<file path="config.mk">
export PLATFORM = asap7
export DESIGN_NAME = sub_layer_seq
export DESIGN_NICKNAME = d
export VERILOG_FILES = /design/src/rtl/sub_layer_seq.sv
export SDC_FILE = /design/constraint.sdc
export NUM_CORES = 1
export LEC_CHECK = 0
export BUFFER_PORTS_ARGS = -buffer_cell BUFx2_ASAP7_75t_R
export CAP_MARGIN = 20
export CORE_MARGIN = 1.5
export CORE_UTILIZATION = 60
export CORNER = WC
export CTS_CLUSTER_DIAMETER = 20
export DETAILED_ROUTE_END_ITERATION = 12
export PLACE_DENSITY_LB_ADDON = 0.08
export SKIP_LAST_GASP = 1
export SLEW_MARGIN = 20
export SYNTH_ARGS = -nofsm -noshare
export SYNTH_HDL_FRONTEND = slang
export SYNTH_SLANG_ARGS = --single-unit
</file>
<file path="constraint.sdc">
# times in ps, capacitances in fF
create_clock -name clk -period 475 [get_ports clk]
set_input_delay 95 -clock clk [delete_from_list [all_inputs] [get_ports clk]]
set_output_delay 95 -clock clk [all_outputs]
set_load 1 [all_outputs]
</file>
<file path="src/rtl/sub_layer_seq.sv">
// sub_layer_seq: nibble-serial 4-bit S-box layer over a 64-bit state.
// Ports: clk, reset_n, clk_en, start, n[1:0], dataa, datab -> result, done.
//
// One nibble of the 64-bit state is substituted per enabled cycle,
// starting at nibble 0. A command takes 17 enabled cycles from the
// start edge to the done pulse: 16 substitution cycles plus 1 finish
// cycle. The state is kept after the command so that READ_HI can
// return its upper word.
//
// Opcodes on n: 0 = SUB (forward S-box), 1 = READ_HI,
// 2 = INV (inverse S-box), 3 = reserved (result 0).
// When clk_en is low every register holds its value.
module sub_layer_seq (
  input  logic        clk,
  input  logic        reset_n,
  input  logic        clk_en,
  input  logic        start,
  input  logic [1:0]  n,
  input  logic [31:0] dataa,
  input  logic [31:0] datab,
  output logic [31:0] result,
  output logic        done
);

  localparam logic [1:0] S_IDLE = 2'd0;
  localparam logic [1:0] S_RUN  = 2'd1;
  localparam logic [1:0] S_FIN  = 2'd2;

  localparam logic [1:0] OP_SUB  = 2'd0;
  localparam logic [1:0] OP_RDHI = 2'd1;
  localparam logic [1:0] OP_INV  = 2'd2;
  localparam logic [1:0] OP_RSVD = 2'd3;

  logic [1:0]  fsm_q, fsm_d;
  logic [3:0]  cnt_q, cnt_d;
  logic [63:0] state_q, state_d;
  logic        inv_q, inv_d;
  logic [31:0] result_q, result_d;
  logic        done_q, done_d;

  logic [63:0] state_sub;

  function automatic logic [3:0] sbox_fwd(
    input logic [3:0] x
  );
    logic [3:0] y;
    unique case (x)
      4'h0: y = 4'hC;
      4'h1: y = 4'h9;
      4'h2: y = 4'hD;
      4'h3: y = 4'h2;
      4'h4: y = 4'h5;
      4'h5: y = 4'hF;
      4'h6: y = 4'h3;
      4'h7: y = 4'h6;
      4'h8: y = 4'h7;
      4'h9: y = 4'hE;
      4'hA: y = 4'h0;
      4'hB: y = 4'h1;
      4'hC: y = 4'hA;
      4'hD: y = 4'h4;
      4'hE: y = 4'hB;
      4'hF: y = 4'h8;
      default: y = 4'h0;
    endcase
    return y;
  endfunction

  function automatic logic [3:0] sbox_inv(
    input logic [3:0] x
  );
    logic [3:0] y;
    unique case (x)
      4'h0: y = 4'hA;
      4'h1: y = 4'hB;
      4'h2: y = 4'h3;
      4'h3: y = 4'h6;
      4'h4: y = 4'hD;
      4'h5: y = 4'h4;
      4'h6: y = 4'h7;
      4'h7: y = 4'h8;
      4'h8: y = 4'hF;
      4'h9: y = 4'h1;
      4'hA: y = 4'hC;
      4'hB: y = 4'hE;
      4'hC: y = 4'h0;
      4'hD: y = 4'h2;
      4'hE: y = 4'h9;
      4'hF: y = 4'h5;
      default: y = 4'h0;
    endcase
    return y;
  endfunction

  // State with only the nibble selected by cnt_q substituted.
  always_comb begin
    state_sub = state_q;
    for (int i = 0; i < 16; i++) begin
      if (cnt_q == 4'(i)) begin
        if (inv_q) begin
          state_sub[4*i +: 4] = sbox_inv(state_q[4*i +: 4]);
        end else begin
          state_sub[4*i +: 4] = sbox_fwd(state_q[4*i +: 4]);
        end
      end
    end
  end

  always_comb begin
    fsm_d    = fsm_q;
    cnt_d    = cnt_q;
    state_d  = state_q;
    inv_d    = inv_q;
    result_d = result_q;
    done_d   = 1'b0;
    unique case (fsm_q)
      S_IDLE: begin
        if (start) begin
          unique case (n)
            OP_SUB, OP_INV: begin
              state_d = {datab, dataa};
              inv_d   = (n == OP_INV);
              cnt_d   = 4'd0;
              fsm_d   = S_RUN;
            end
            OP_RDHI: begin
              result_d = state_q[63:32];
              done_d   = 1'b1;
            end
            OP_RSVD: begin
              result_d = 32'd0;
              done_d   = 1'b1;
            end
            default: begin
              done_d = 1'b0;
            end
          endcase
        end
      end
      S_RUN: begin
        state_d = state_sub;
        // Wraps 15 -> 0; harmless since FIN ignores it.
        cnt_d   = cnt_q + 4'd1;
        if (cnt_q == 4'd15) begin
          fsm_d = S_FIN;
        end
      end
      S_FIN: begin
        result_d = state_q[31:0];
        done_d   = 1'b1;
        fsm_d    = S_IDLE;
      end
      default: begin
        fsm_d = S_IDLE;
      end
    endcase
  end

  always_ff @(posedge clk or negedge reset_n) begin
    if (!reset_n) begin
      fsm_q    <= S_IDLE;
      cnt_q    <= 4'd0;
      state_q  <= 64'd0;
      inv_q    <= 1'b0;
      result_q <= 32'd0;
      done_q   <= 1'b0;
    end else if (clk_en) begin
      fsm_q    <= fsm_d;
      cnt_q    <= cnt_d;
      state_q  <= state_d;
      inv_q    <= inv_d;
      result_q <= result_d;
      done_q   <= done_d;
    end
  end

  assign result = result_q;
  assign done   = done_q;

endmodule

</file>
<file path="asap7_excerpts/config.mk">
# Some lines of asap7/config.mk
# A value set with ?= is a default, which the design's own settings replace.
export DONT_USE_CELLS          = *x1p*_ASAP7* *xp*_ASAP7*
export DONT_USE_CELLS          += SDF* ICG*
export PLACE_DENSITY ?= 0.60
export MIN_ROUTING_LAYER       ?= M2
export MIN_CLK_ROUTING_LAYER   ?= M4
export MAX_ROUTING_LAYER       ?= M7
</file>
<file path="asap7_excerpts/tech.lef">
# Some lines of asap7/lef/asap7_tech_1x_201209.lef
LAYER M2
  TYPE ROUTING ;
  DIRECTION HORIZONTAL ;
  WIDTH 0.018 ;
  PITCH 0.045 0.036 ;
END M2
LAYER M3
  TYPE ROUTING ;
  DIRECTION VERTICAL ;
  PITCH 0.036 ;
  WIDTH 0.018 ;
END M3
LAYER M4
  TYPE ROUTING ;
  DIRECTION HORIZONTAL ;
  PITCH 0.048 ;
  WIDTH 0.024 ;
END M4
LAYER M5
  TYPE ROUTING ;
  DIRECTION VERTICAL ;
  PITCH 0.048 ;
  WIDTH 0.024 ;
END M5
LAYER M6
  TYPE ROUTING ;
  DIRECTION HORIZONTAL ;
  PITCH 0.064 ;
  WIDTH 0.032 ;
END M6
LAYER M7
  TYPE ROUTING ;
  DIRECTION VERTICAL ;
  PITCH 0.064 ;
  WIDTH 0.032 ;
  TYPE ROUTING ;
  DIRECTION VERTICAL ;
END M7
# Some lines of asap7/lef/asap7sc7p5t_28_R_1x_220121a.lef
SITE asap7sc7p5t
  CLASS CORE ;
  SIZE 0.054 BY 0.270 ;
END asap7sc7p5t
</file>
<file path="asap7_excerpts/setRC.tcl">
# Some lines of asap7/setRC.tcl
# kohm/um and fF/um, for estimates until the routed wires are extracted.
set_layer_rc -layer M2 -resistance 4.62311E-02 -capacitance 1.84542E-01
set_layer_rc -layer M3 -resistance 3.63251E-02 -capacitance 1.53955E-01
set_layer_rc -layer M4 -resistance 2.03083E-02 -capacitance 1.89434E-01
set_layer_rc -layer M5 -resistance 1.93005E-02 -capacitance 1.71593E-01
set_layer_rc -layer M6 -resistance 1.18619E-02 -capacitance 1.76146E-01
set_layer_rc -layer M7 -resistance 1.25311E-02 -capacitance 1.47030E-01
set_wire_rc -signal -resistance 3.23151E-02 -capacitance 1.73323E-01
set_wire_rc -clock -resistance 5.13971E-02 -capacitance 1.44549E-01
</file>
<file path="asap7_excerpts/cells.lib">
/* Excerpt of the cell library that the flow read, with its values unchanged. Cells: for some kinds
   of gate, the type with the most instances after synthesis of the first run. Some cells of the
   worst setup path after layout of the first run are included. Delay tables are given for some arcs
   of that path. Of an arc's conditions, only those that set its delay on the path are kept. Units
   and nominal conditions, the same in each file, are given once. Everything else is left out. */
/* asap7/lib/NLDM/asap7sc7p5t_AO_RVT_SS_nldm_211120.lib.gz */
library (asap7sc7p5t_AO_RVT_SS_nldm_211120) {
  delay_model : table_lookup;
  capacitive_load_unit (1,ff);
  leakage_power_unit : "1pW";
  time_unit : "1ps";
  voltage_unit : "1V";
  nom_temperature : 100;
  nom_voltage : 0.63;
  operating_conditions (PVT_0P63V_100C) {
    process : 1;
    temperature : 100;
    voltage : 0.63;
  }
  lu_table_template (delay_template_7x7_x1) {
    variable_1 : input_net_transition;
    variable_2 : total_output_net_capacitance;
  }
  cell (AO21x1_ASAP7_75t_R) {
    area : 0.08748;
    leakage_power () {
      value : 1595.57;
    }
    pin (Y) {
      direction : output;
      function : "(A1 * A2) + (B)";
      max_capacitance : 46.08;
    }
    pin (A1) {
      direction : input;
      capacitance : 0.514506;
    }
    pin (A2) {
      direction : input;
      capacitance : 0.528252;
    }
    pin (B) {
      direction : input;
      capacitance : 0.529141;
    }
  }
  cell (AO32x1_ASAP7_75t_R) {
    area : 0.11664;
    pin (Y) {
      direction : output;
      function : "(A1 * A2 * A3) + (B1 * B2)";
      max_capacitance : 46.08;
      timing () {
        related_pin : "B1";
        timing_sense : positive_unate;
        timing_type : combinational;
        when : "(A1 * A2 * !A3 * B2)";
        cell_fall (delay_template_7x7_x1) {
          index_1 ("5, 10, 20, 40, 80, 160, 320");
          index_2 ("0.72, 1.44, 2.88, 5.76, 11.52, 23.04, 46.08");
          values ( \
            "42.4077, 47.6531, 56.3543, 71.5265, 100.015, 156, 267.51", \
            "43.5939, 48.8593, 57.5465, 72.7447, 101.227, 157.206, 268.717", \
            "46.2675, 51.5442, 60.2453, 75.4225, 103.915, 159.905, 271.419", \
            "52.4547, 57.7129, 66.4182, 81.6051, 110.09, 166.094, 277.609", \
            "63.6341, 69.0472, 77.8756, 93.0888, 121.569, 177.592, 289.085", \
            "79.5683, 85.2934, 94.5425, 110.24, 139.163, 195.131, 306.596", \
            "100.477, 106.765, 116.512, 132.692, 161.716, 218.307, 329.899" \
          );
        }
      }
    }
    pin (A1) {
      direction : input;
      capacitance : 0.466978;
    }
    pin (A2) {
      direction : input;
      capacitance : 0.382854;
    }
    pin (A3) {
      direction : input;
      capacitance : 0.431154;
    }
    pin (B1) {
      direction : input;
      capacitance : 0.415392;
    }
    pin (B2) {
      direction : input;
      capacitance : 0.373094;
    }
  }
}
/* asap7/lib/NLDM/asap7sc7p5t_INVBUF_RVT_SS_nldm_220122.lib.gz */
library (asap7sc7p5t_INVBUF_RVT_SS_nldm_211120) {
  cell (BUFx2_ASAP7_75t_R) {
    area : 0.0729;
    leakage_power () {
      value : 1885.9;
    }
    pin (Y) {
      direction : output;
      function : "A";
      max_capacitance : 92.16;
    }
    pin (A) {
      direction : input;
      capacitance : 0.5065;
    }
  }
  cell (INVx1_ASAP7_75t_R) {
    area : 0.04374;
    leakage_power () {
      value : 707.158;
    }
    pin (Y) {
      direction : output;
      function : "!A";
      max_capacitance : 46.08;
    }
    pin (A) {
      direction : input;
      capacitance : 0.578766;
    }
  }
}
/* asap7/lib/NLDM/asap7sc7p5t_SEQ_RVT_SS_nldm_220123.lib */
library (asap7sc7p5t_SEQ_RVT_SS_nldm_220123) {
  lu_table_template (delay_template_7x7) {
    variable_1 : input_net_transition;
    variable_2 : total_output_net_capacitance;
  }
  cell (DFFASRHQNx1_ASAP7_75t_R) {
    area : 0.37908;
    leakage_power () {
      value : 4004.39;
    }
    pin (QN) {
      direction : output;
      function : "IQN";
      max_capacitance : 46.08;
      timing () {
        related_pin : "CLK";
        timing_sense : non_unate;
        timing_type : rising_edge;
        cell_fall (delay_template_7x7) {
          index_1 ("5, 10, 20, 40, 80, 160, 320");
          index_2 ("0.72, 1.44, 2.88, 5.76, 11.52, 23.04, 46.08");
          values ( \
            "80.3453, 89.6984, 103.894, 124.444, 157.11, 215.258, 327.35", \
            "82.1774, 91.5516, 105.75, 126.286, 158.988, 217.08, 329.112", \
            "85.879, 95.2297, 109.433, 129.978, 162.66, 220.817, 332.963", \
            "92.7843, 102.134, 116.347, 136.878, 169.595, 227.733, 339.94", \
            "103.8, 113.186, 127.4, 147.952, 180.674, 238.76, 350.848", \
            "119.48, 128.851, 143.06, 163.615, 196.357, 254.443, 366.515", \
            "141.763, 151.05, 165.217, 185.76, 218.484, 276.574, 388.898" \
          );
        }
      }
    }
    pin (CLK) {
      direction : input;
      capacitance : 0.433982;
    }
    pin (D) {
      direction : input;
      capacitance : 0.527811;
    }
    pin (RESETN) {
      direction : input;
      capacitance : 0.704025;
    }
    pin (SETN) {
      direction : input;
      capacitance : 1.02641;
    }
    ff (IQN,IQNN) {
      clear : "!SETN";
      clocked_on : "CLK";
      next_state : "!D";
      preset : "!RESETN";
    }
  }
}
/* asap7/lib/NLDM/asap7sc7p5t_SIMPLE_RVT_SS_nldm_211120.lib.gz */
library (asap7sc7p5t_SIMPLE_RVT_SS_nldm_211120) {
  cell (OR3x1_ASAP7_75t_R) {
    area : 0.08748;
    leakage_power () {
      value : 1201.74;
    }
    pin (Y) {
      direction : output;
      function : "(A) + (B) + (C)";
      max_capacitance : 46.08;
    }
    pin (A) {
      direction : input;
      capacitance : 0.549179;
    }
    pin (B) {
      direction : input;
      capacitance : 0.510903;
    }
    pin (C) {
      direction : input;
      capacitance : 0.511424;
    }
  }
}
</file>
---- Word-level counts from Yosys, hierarchy flattened ----
Memory sizes are Yosys's and may differ from the RTL's.
Cells that the tools add are included.
word-level totals
  bits in registers ....................... 104
  ROM bits ................................ 2048
  input bits .............................. 70
  output and inout bits ................... 33
  word-level logic and storage cells ...... 168
  memories kept ........................... 32
cells by class
  $add $sub $neg .......................... 1
  equality and inequality tests ........... 39
  multiplexer cells ....................... 48
  reduce and logical (&&, ||, !) cells .... 27
memory list
  name              depth  bits a word  rd ports  clocked after memory_dff  wr ports  line  text
  (name not given)  16     4            1         0                         0         73    unique case (x)
  (name not given)  16     4            1         0                         0         47    unique case (x)
  (name not given)  16     4            1         0                         0         73
  (name not given)  16     4            1         0                         0         47
  (name not given)  16     4            1         0                         0         73
  (name not given)  16     4            1         0                         0         47
  +26 memories      -      -            -         -                         -         -
operator list
  cell                                                    count
  2-to-1 mux 4 bit                                        34
  2-to-1 mux 64 bit                                       2
  case mux 32 bit (2 select lines)                        2
  case mux 64 bit (2 select lines)                        1
  AND reduction 5 bit                                     16
  inequality test 2 bit (second input constant)           17
  == test 4 bit (second input constant)                   8
  2-to-1 mux 32 bit                                       1
  == test 4 x 3 -> 1 bit (second input constant)          4
  AND reduction 4 bit                                     4
  == test 4 x 2 -> 1 bit (second input constant)          2
  case mux 4 bit (2 select lines)                         1
  == test 2 bit (second input constant)                   3
  2-to-1 mux 2 bit                                        3
  adder 4 x 1 -> 4 bit (second input constant)            1
  == test 2 x 1 -> 1 bit (second input constant)          2
  == test 4 x 1 -> 1 bit (second input constant)          1
  zero test 2 bit                                         2
  zero test 4 bit                                         1
  case mux 2 bit (2 select lines)                         1
  nonzero test 2 bit                                      2
  OR reduction 2 bit                                      2
  inequality test 3 x 1 -> 1 bit (second input constant)  1
  2-to-1 mux 1 bit                                        2
  2 further kinds                                         2

---- Logic depth before layout (Yosys ltp) ----
Gate-level depths: netlist of the first run.
  depth in word-level cells ............... 5
  mapped depth ............................ 8
  mapped depth without buffers ............ 6

---- Worst setup path before layout of the first run ----
Ideal clock, no wire load.
  path type ............................... reg2reg
  start ................................... reg inv_q
  end ..................................... reg state_q[23]
  setup time .............................. 38.8 ps
  arrival time ............................ 405.0 ps
  data required time ...................... 436.2 ps
  path slack .............................. 31.2 ps
  stages on the path, launching flop included .. 9
  buffers on the path ..................... 3
  clock period less this slack ............ 443.8 ps
  cell sequence ........................... DFFASRHQNx1 BUFx3 BUFx3 BUFx2 OA211x2 OA21x2 OR3x1 AO21x1 AOI22x1
between the ends
  longest elaborated chain between the ends .. 3
RTL lines
  what                              line  text
  start, declared                   37    logic inv_q, inv_d;
  start signal, assigned            171   inv_q <= inv_d;
  2-to-1 mux 4 bit                  100   if (inv_q) begin
  2-to-1 mux 4 bit                  99    if (cnt_q == 4'(i)) begin
  case mux 64 bit (2 select lines)  116   unique case (fsm_q)
  end signal, assigned              170   state_q <= state_d;
  end, declared                     36    logic [63:0] state_q, state_d;
Every way passes these cells. The select of a mux whose other input is x is not followed.
A chain may end at the register's enable or synchronous reset.

---- Worst setup path in the final report of the first run ----
  start ................................... reg inv_q
  end ..................................... reg state_q[21]
The elaborated chain is that of the path after synthesis.

---- Cells and area after synthesis of the first run, for the excerpt's cell types ----
instances and area
  cell              count  total area (µm²)
  AO21x1            150    13.122
  BUFx2             137    9.987
  OR3x1             120    10.498
  INVx1             119    5.205
  DFFASRHQNx1       104    39.424
  AO32x1            23     2.683
  other types (29)  710    76.705
  total             1363   157.624

---- Worst setup path after layout of the first run, arc by arc ----
Loads are pin plus wire capacitance. Wire resistance can move a delay away from a plain table lookup.
start of the path
  path type ............................... reg2reg
  clock arrival at the launching flip-flop .. 97.6 ps
arc by arc
  cell         pins     edge in and out  wire delay to the input (ps)  slew at the input (ps)  load (fF)  arc delay (ps)
  DFFASRHQNx1  CLK->QN  rise->fall       0.0                           43.7                    4.11       125.9
  BUFx6f       A->Y     fall->fall       0.3                           74.2                    37.40      71.2
  OA211x2      C->Y     fall->fall       9.2                           83.2                    0.74       80.8
  AO221x1      C->Y     fall->fall       0.1                           21.2                    0.61       47.3
  AO32x1       B1->Y    fall->fall       0.1                           19.3                    0.63       45.4
  OR3x1        C->Y     fall->fall       0.0                           17.4                    0.44       43.6
  AO22x1       B1->Y    fall->fall       0.0                           16.7                    0.82       41.2
end of the path
  arrival time ............................ 562.8 ps
  data required time ...................... 570.9 ps
  path slack .............................. 8.0 ps

==> reports/results.tsv, run 1 <==
metric	value	unit
hold_class	in -> reg	
layout.cells.most_common_list	BUFx2, AO21x1, OR3x1	
cp_cell_sequence	BUFx6f > OA211x2 > AO221x1 > AO32x1 > OR3x1 > AO22x1	
power	2.26	mW
drc	0	
seq_power_share	0.216	
fillCellCount	1519	
drv_cap	0	
whs	23.8	ps
die_area	369	µm²
cp_top_family	compound AO/OA/AOI/OAI gates	
finalSetupViolations	0	
clock-sinks	104	
yosysWarningCount	1	
dpl.hpwl	2.72	mm
cp.required	571	ps
drv_slew	0	
synth-seq-cells	104	
timing.rr.start	inv_q	
avgSynthCellArea	0.116	µm²
drive_gt1_frac	0.337	
worstPathArrival	563	ps
dieHeight	19.2	µm
skew	7.76	ps
areaGrowthSynthToFinish	10.0	%
min_period_over_period	0.983	
crit_type	reg -> reg	
slew-limit-headroom	0.489	
drtAntennaViolNets	0	
clock_path_buffers	2	
reg2reg_slack	8	ps
gp_congestion	0.588	
syn-cell-area	158	µm²
yosys.area.top_type	DFFASRHQNx1	
tightest_slew	164	ps
swShare	0.447	
r2r_cells	6	
cp-end-kind	flop	
path_clk_slew	48	ps
worstSetupStartpointType	flop	
outcome	completed	
io_buffers	102	
clock_latency	100	ps
combPwrFrac	0.735	
ys_seq_area_frac	0.250	
rows	59	
routed_wl	3.75	mm
routedWlPerCell	2.24	µm
leakage	1750	nW
fp.dieW	19.2	µm
p_int	1.25	mW
worstPathMaxFanout	52	
finalNetCount	1621	
hold_viol_final	0	
diodes	0	
synth_area_leaders	DFFASRHQNx1, AO21x1, OA211x2	
min_period	467	ps
core	257	µm²
power.density	13000	mW/mm²
grt_max_degree	53	
slowest_delay	126	ps
ir_drop	5.78	mV
p_sw	1.01	mW
grt_usage	0.119	
r2r-end	state_q[21]	
drtIter0Drc	472	
grt_pass1_vias	11900	
grt_first_pass_wirelength	5.92	mm
layout_commonest_cell	BUFx2	
vias	13800	
io_pins	103	
pwr-share-clk	0.049	
hold_path.startpoint	dataa[26]	
vias_per_cell	8.25	
start_util	0.613	
cts_tree	built	
first_pass_iters	4	
placedCellCount	1656	
synth_cell_types	35	
min_path_cells	3	
cts_buffers	9	
syn_inst	1363	
clock-root-buffer	BUFx4	
synth_top_area_frac	0.250	
rsz0062_at_grt	true	
whs_endpoint	state_q[26]	
stdcell_count	1671	
worst-path-buf-inv	1	
crit_slowest_cell	DFFASRHQNx1	
h-tree-depth	3	
fmax	2140	MHz
overflow	0	
[repair_timing]
action	CTS	global route
gates resized for setup	1	0
setup endpoints to repair	26	15
setup buffers	0	1
endpoints found under the hold margin	0	2
hold buffers	0	1
[synth_stat cells]
cell type    instances
MAJx2               15
AOI21x1             68
BUFx6f               2
OR2x2               18
OA21x2              94
OA33x2               2
OR4x1               25
AND4x1               9
OR5x1                2
OR4x2                1
TIEHIx1              1
AO221x1             22
XOR2x2               8
AOI22x1             15
AOI221x1             2
NAND2x2              1
DFFASRHQNx1        104
AO32x1              23
BUFx3                7
OA211x2             94
AO22x1              20
INVx1              119
AND2x2              45
OR3x1              120
NAND2x1             95
BUFx2              137
OAI21x1             19
NOR2x1              48
AO21x1             150
OAI22x1              8
OA31x2               1
AND3x1              61
AND5x1               4
AOI211x1            15
XNOR2x2              8
[layer usage]
metal / global-route usage / wire length (µm) / vias to the layer above / share of wire
M1: - / - / 5165 / -
M2: 0.292 / 1340 / 7495 / 0.36
M3: 0.245 / 1890 / 1048 / 0.50
M4: 0.0199 / 429 / 81 / 0.11
M5: 0.0209 / 90 / 0 / 0.024
M6: 0 / 0 / 0 / 0
M7: 0 / 0 / - / 0
[layout make-up]
cell class,count,area [µm²],area share
clock inverter,2,0.190,0.00109
timing repair buffer,220,17.2,0.0994
multi-input combinational,993,102,0.588
tie,104,4.55,0.0262
clock buffer,11,1.30,0.00748
tap,118,3.44,0.0198
inverter,119,5.25,0.0303
sequential,104,39.4,0.227
[flip-flops by register name, indices dropped and copies added (netlist names)]
register	cells
done	1
state_q	64
fsm_q	2
inv_q	1
cnt_q	4
result	32
[power by group through the flow]
stage	registers [mW]	clock network (mW)	logic, mW
3_3_place_gp	0.492	0	1.63
3_5_place_dp	0.491	0	1.64
6_report	0.487	0.111	1.66
4_1_cts	0.486	0.112	1.65
2_1_floorplan	0.444	0	1.46
5_1_grt	0.496	0.117	1.74
[worst register-to-register path, stage delays in order (launching register included)]
cell and delay, ps:
DFFASRHQNx1 126, BUFx6f 71, OA211x2 90, AO221x1 47, AO32x1 45, OR3x1 44
AO22x1 41
[kinds of logic after synthesis]
group,count (synthesis),synth area share
other,1,0.000277
adders and majority gates,15,0.0125
AOI/OAI and AO/OA,533,0.376
xor gates and xnor gates,16,0.0163
and+or+nand+nor,429,0.243
buffers and inverters,265,0.102
DFF,104,0.250
[worst max-delay path by stage]
| stage | start | endpoint | cells past startpoint |
|---|---|---|---|
| 2_1_floorplan | inv_q | state_q[23] | 8 |
| 3_3_place_gp | fsm_q[1] | result[1] | 6 |
| 3_5_place_dp | fsm_q[1] | result[3] | 6 |
| 4_1_cts | fsm_q[1] | result[3] | 6 |
| 5_1_grt | inv_q | state_q[59] | 7 |
| 6_report | inv_q | state_q[21] | 6 |
[per-stage QoR]
step	setup TNS, ps	setup WS (ps)	util	cell area (µm²)
floorplan	0	31.2	-	162
global placement	0	2.08	0.668	172
detailed placement	-81.2	-6.43	0.668	172
CTS	0	10.2	0.674	173
global route	-1.29	-1.29	0.674	173
finish	0	8.04	0.674	173
(Power assumes the default switching activity.)
==> inputs of run 2 (changes only) <==
RECOVER_POWER = 50   (was default)
==> reports/results.tsv, run 2 (same netlist as run 1, synthesis figures left out) <==
metric	value	unit	change
overflow	0		unchanged
clock-sinks	104		unchanged
tightest_slew	372	ps	+209 ps
start_util	0.613		unchanged
first_pass_iters	4		unchanged
cts_tree	built		
rsz0062_at_grt	true		
stdcell_count	1671		unchanged
r2r_cells	7		+1
worstSetupStartpointType	flop		
skew	7.67	ps	-0.0842 ps
r2r-end	state_q[59]		
die_area	369	µm²	unchanged
leakage	1750	nW	-0.22%
cp.required	548	ps	-23 ps
seqCellArea	39.4	µm²	unchanged
ir_drop	5.76	mV	-0.22%
finalSetupViolations	0		unchanged
clock_path_buffers	2		unchanged
regMostFlops	state_q		
wl_m3	1.88	mm	-0.79%
drive_gt1_frac	0.337		unchanged
multi_input_area	102	µm²	unchanged
fmax	2140	MHz	-0.12%
routed_wl	3.74	mm	-0.35%
hold_class	in -> reg		
rows	59		unchanged
grt_pass1_vias	11900		unchanged
areaGrowthSynthToFinish	9.96	%	about the same
largest_reg_flops	64		unchanged
min_period	468	ps	+0.576 ps
hold_viol_final	0		unchanged
finalNetCount	1621		unchanged
placedCellCount	1656		unchanged
dpl.hpwl	2.72	mm	unchanged
clock-root-buffer	BUFx4		
drv_cap	0		unchanged
power.density	13000	mW/mm²	about the same
layout_commonest_cell	BUFx2		
startpoint	inv_q		
wl_m4	450	µm	+4.9%
vias	13800		+0.15%
dieHeight	19.2	µm	unchanged
min_period_over_period	0.984		+0.00121
slew-limit-headroom	-0.164		-0.652
power	2.26	mW	about the same
worstPathMaxFanout	52		unchanged
grt_first_pass_wirelength	5.92	mm	unchanged
routedWlPerCell	2.24	µm	-0.35%
violations	slew limit		
crit_path_end	state_q[59]		
layout.cells.most_common_list	BUFx2, AO21x1, OR3x1		
cp-end-kind	flop		
io_pins	103		unchanged
outcome	finished, violations left		
timing.rr.start	inv_q		
fp.dieW	19.2	µm	unchanged
finalSetupTns	0	ps	unchanged
grt_usage	0.119		unchanged
io_buffers	102		unchanged
clock_latency	100	ps	about the same
drc	0		unchanged
vias_per_cell	8.26		+0.15%
core	257	µm²	unchanged
h-tree-depth	3		unchanged
drtAntennaViolNets	0		unchanged
gp_congestion	0.588		unchanged
drv_slew	51		+51
crit_type	reg -> reg		
grt_max_degree	53		unchanged
reg2reg_slack	7	ps	about the same
cts_buffers	9		unchanged
fillCellCount	1520		+0.066%
path_clk_slew	48	ps	about the same
drtIter0Drc	513		+8.7%
wl_m2	1.32	mm	-1.4%
diodes	0		unchanged
worstPathArrival	541	ps	-22 ps
==> run 2: cell count changes in the layout (fill, tap and decap cells not counted) <==
cell | previous run | this run
BUFx2 | 191 | 195
BUFx3 | 14 | 12
BUFx4 | 10 | 9
BUFx6f | 12 | 11
==> run 2: power breakdown <==
part | total, mW | internal, mW | switching [mW]
clock | 0.110 | 0.0414 | 0.0686
sequential | 0.487 | 0.356 | 0.131
combinational | 1.66 | 0.849 | 0.809
==> run 2: how the worst min path moves through the flow <==
stage	slack, ps	depth (start not counted)	end	startpoint
2_1_floorplan	67	0	cnt_q[0]	reset_n
3_3_place_gp	84	1	result[20]	result[20]
3_5_place_dp	85	1	result[12]	result[12]
4_1_cts	4	1	state_q[46]	reset_n
5_1_grt	16	3	state_q[54]	datab[22]
6_report	24	3	state_q[26]	dataa[26]
==> run 2: area by class of cell <==
| type | instances | area share |
|---|---|---|
| Clock buffer | 11 | 0.00749 |
| Clock inverter | 2 | 0.00109 |
| Inverter | 119 | 0.0303 |
| Multi-Input combinational cell | 993 | 0.589 |
| Sequential cell | 104 | 0.227 |
| Tap cell | 118 | 0.0199 |
| Tie cell | 104 | 0.0262 |
| Timing Repair Buffer | 220 | 0.0987 |
==> run 2: timing repair <==
item | CTS | global route
endpoints found under the setup margin | 26 | 15
endpoints found under the hold margin | 0 | 2
resized for setup | 1 | 0
hold buffers | 0 | 1
setup buffers | 0 | 1
pin swaps | 0 | 0
==> run 2: critical path, stage by stage (launching register included) <==
cell and delay, ps:
DFFASRHQNx1 120, BUFx6f 77, BUFx2 61, OR3x1 37
AO21x1 30, AND5x1 56, AO21x1 26, OA21x2 30
==> run 2: per-layer routing <==
metal,track usage,up-vias,share of wire
M5,0.0209,0,0.024
M4,0.0199,87,0.12
M7,0,-,0
M3,0.245,1099,0.50
M2,0.292,7458,0.35
M1,-,5165,-
M6,0,0,0
==> run 2: stage by stage <==
| step | hold WS, ps | util | area [µm²] | worst slack, ps |
|---|---|---|---|---|
| 6_report | 23.9 | 0.674 | 173 | 7.47 |
| 5_1_grt | 16.1 | 0.674 | 173 | -1.29 |
| 4_1_cts | 3.92 | 0.674 | 173 | 10.2 |
| 3_5_place_dp | 84.5 | 0.668 | 172 | -6.43 |
| 3_3_place_gp | 84.1 | 0.668 | 172 | 2.08 |
| 2_1_floorplan | 66.8 | - | 162 | 31.2 |
==> inputs of run 3 (changes only) <==
REMOVE_ABC_BUFFERS = 1   (was default)
==> reports/results.tsv, run 3 (same netlist as run 1, synthesis figures left out) <==
metric	value	unit	change
io_pins	103		unchanged
fmax	2170	MHz	+1.7%
worstPathArrival	533	ps	-8 ps
final_area	173	µm²	about the same
power	2.25	mW	-0.30%
post-place-ws	11.3	ps	+17.8 ps
clock_latency	102	ps	+2 ps
ir_drop	5.53	mV	-4.0%
wl_m2	1.28	mm	-2.5%
multi_input_area	102	µm²	about the same
grt_usage	0.114		-0.00504
fp.dieW	19.2	µm	unchanged
layout.cells.most_common_list	BUFx2, AO21x1, OR3x1		
stdcell_count	1667		-0.24%
regMostFlops	state_q		
clock-root-buffer	BUFx4		
rows	59		unchanged
dpl_cell_area	172	µm²	+0.10%
finalSetupTns	0	ps	unchanged
io_buffers	102		unchanged
vias	13500		-2.0%
core	257	µm²	unchanged
min_period	460	ps	-7.62 ps
cp.required	548	ps	about the same
grt_first_pass_wirelength	5.74	mm	-3.1%
vias_per_cell	8.12		-1.7%
path_clk_slew	49	ps	about the same
layout_commonest_cell	BUFx2		
drc	0		unchanged
clock_path_buffers	2		unchanged
placedCellCount	1652		-0.24%
routed_wl	3.55	mm	-4.9%
hold_viol_final	0		unchanged
cts_hold_buf	0		unchanged
crit_type	reg -> reg		
setup_ws	15.1	ps	+7.62 ps
worstPathMaxFanout	32		-38%
dieHeight	19.2	µm	unchanged
post-route-util	0.674		about the same
drv_cap	0		unchanged
wl_m4	361	µm	-20%
routedWlPerCell	2.13	µm	-4.7%
grt_max_degree	44		-17%
drv_slew	33		-35%
overflow	0		unchanged
rsz0062_at_grt	false		
die_area	369	µm²	unchanged
grt_pass1_vias	11800		-0.63%
slew-limit-headroom	-0.0239		+0.140
cp_top_family	flip-flops		
fillCellCount	1526		+0.39%
worstSetupStartpointType	flop		
power.density	13000	mW/mm²	-0.35%
leakage	1760	nW	+0.57%
diodes	0		unchanged
cts_tree	built		
start_util	0.613		unchanged
finalNetCount	1615		-0.37%
areaGrowthSynthToFinish	10.0	%	about the same
skew	9.45	ps	+1.78 ps
whs	21.4	ps	-2.50 ps
slowest_delay	125	ps	+5 ps
violations	slew limit		
cp-end-kind	flop		
cp_cell_sequence	BUFx6f > BUFx6f > OA21x2 > AO32x1 > NAND2x1 > AND4x1 > OA21x2		
h-tree-depth	3		unchanged
clock-sinks	104		unchanged
wl_m3	1.83	mm	-2.7%
seqCellArea	39.4	µm²	unchanged
drtAntennaViolNets	0		unchanged
gp_congestion	0.577		-1.9%
worst-path-buf-inv	2		unchanged
tightest_slew	328	ps	-44.7 ps
drtIter0Drc	489		-4.7%
hold_class	in -> reg		
min_period_over_period	0.968		-0.0160
cts_buffers	9		unchanged
crit_slowest_cell	DFFASRHQNx1		
finalSetupViolations	0		unchanged
first_pass_iters	4		unchanged
largest_reg_flops	64		unchanged
outcome	finished, violations left		
dpl.hpwl	2.61	mm	-3.8%
drive_gt1_frac	0.334		-0.00300
run 3: per-layer routing:
layer / part of all wire / GRT usage / vias to the layer above
M4: 0.10 / 0.0174 / 83
M3: 0.51 / 0.238 / 881
M6: 0 / 0 / 0
M5: 0.022 / 0.0219 / 0
M2: 0.36 / 0.276 / 7417
M1: - / - / 5155
M7: 0 / 0 / -
run 3: worst register-to-register path, delay by kind of cell, from the launching register on:
| kind | cells | stage delay [ps] |
|---|---|---|
| DFF | 1 | 125 |
| AOI/OAI and AO/OA | 3 | 123 |
| buffers and inverters | 2 | 120 |
| and+or+nand+nor | 2 | 67 |
run 3: power by group:
| part | switching [mW] | total (mW) | internal [mW] |
|---|---|---|---|
| Sequential | 0.130 | 0.486 | 0.355 |
| Combinational | 0.800 | 1.65 | 0.850 |
| Clock | 0.0680 | 0.112 | 0.0440 |
run 3: area by class of cell:
class | instances | area share
inverters | 119 | 0.0302
flip-flops and latches | 104 | 0.227
clock inverters | 2 | 0.000925
clock buffers | 13 | 0.00832
multi-input cells | 993 | 0.588
repair buffers | 214 | 0.0989
well taps | 118 | 0.0198
tie cells | 104 | 0.0262
run 3: final timing paths:
| kind | startpoint | to | slack, ps | depth (start not counted) |
|---|---|---|---|---|
| max | inv_q | state_q[38] | 15 | 7 |
| min | dataa[16] | state_q[16] | 21 | 3 |
| max reg2reg | inv_q | state_q[38] | 15 | 7 |
| min reg2reg | result[17] | result[17] | 82 | 1 |
| max in group asynchronous | reset_n | state_q[34] | 190 | 2 |
| min in group asynchronous | reset_n | state_q[12] | 46 | 1 |
run 3: what timing repair did:
item / CTS / global route
endpoints found under the setup margin: 0 / 32
setup buffers: 0 / 0
gates resized for setup: 0 / 2
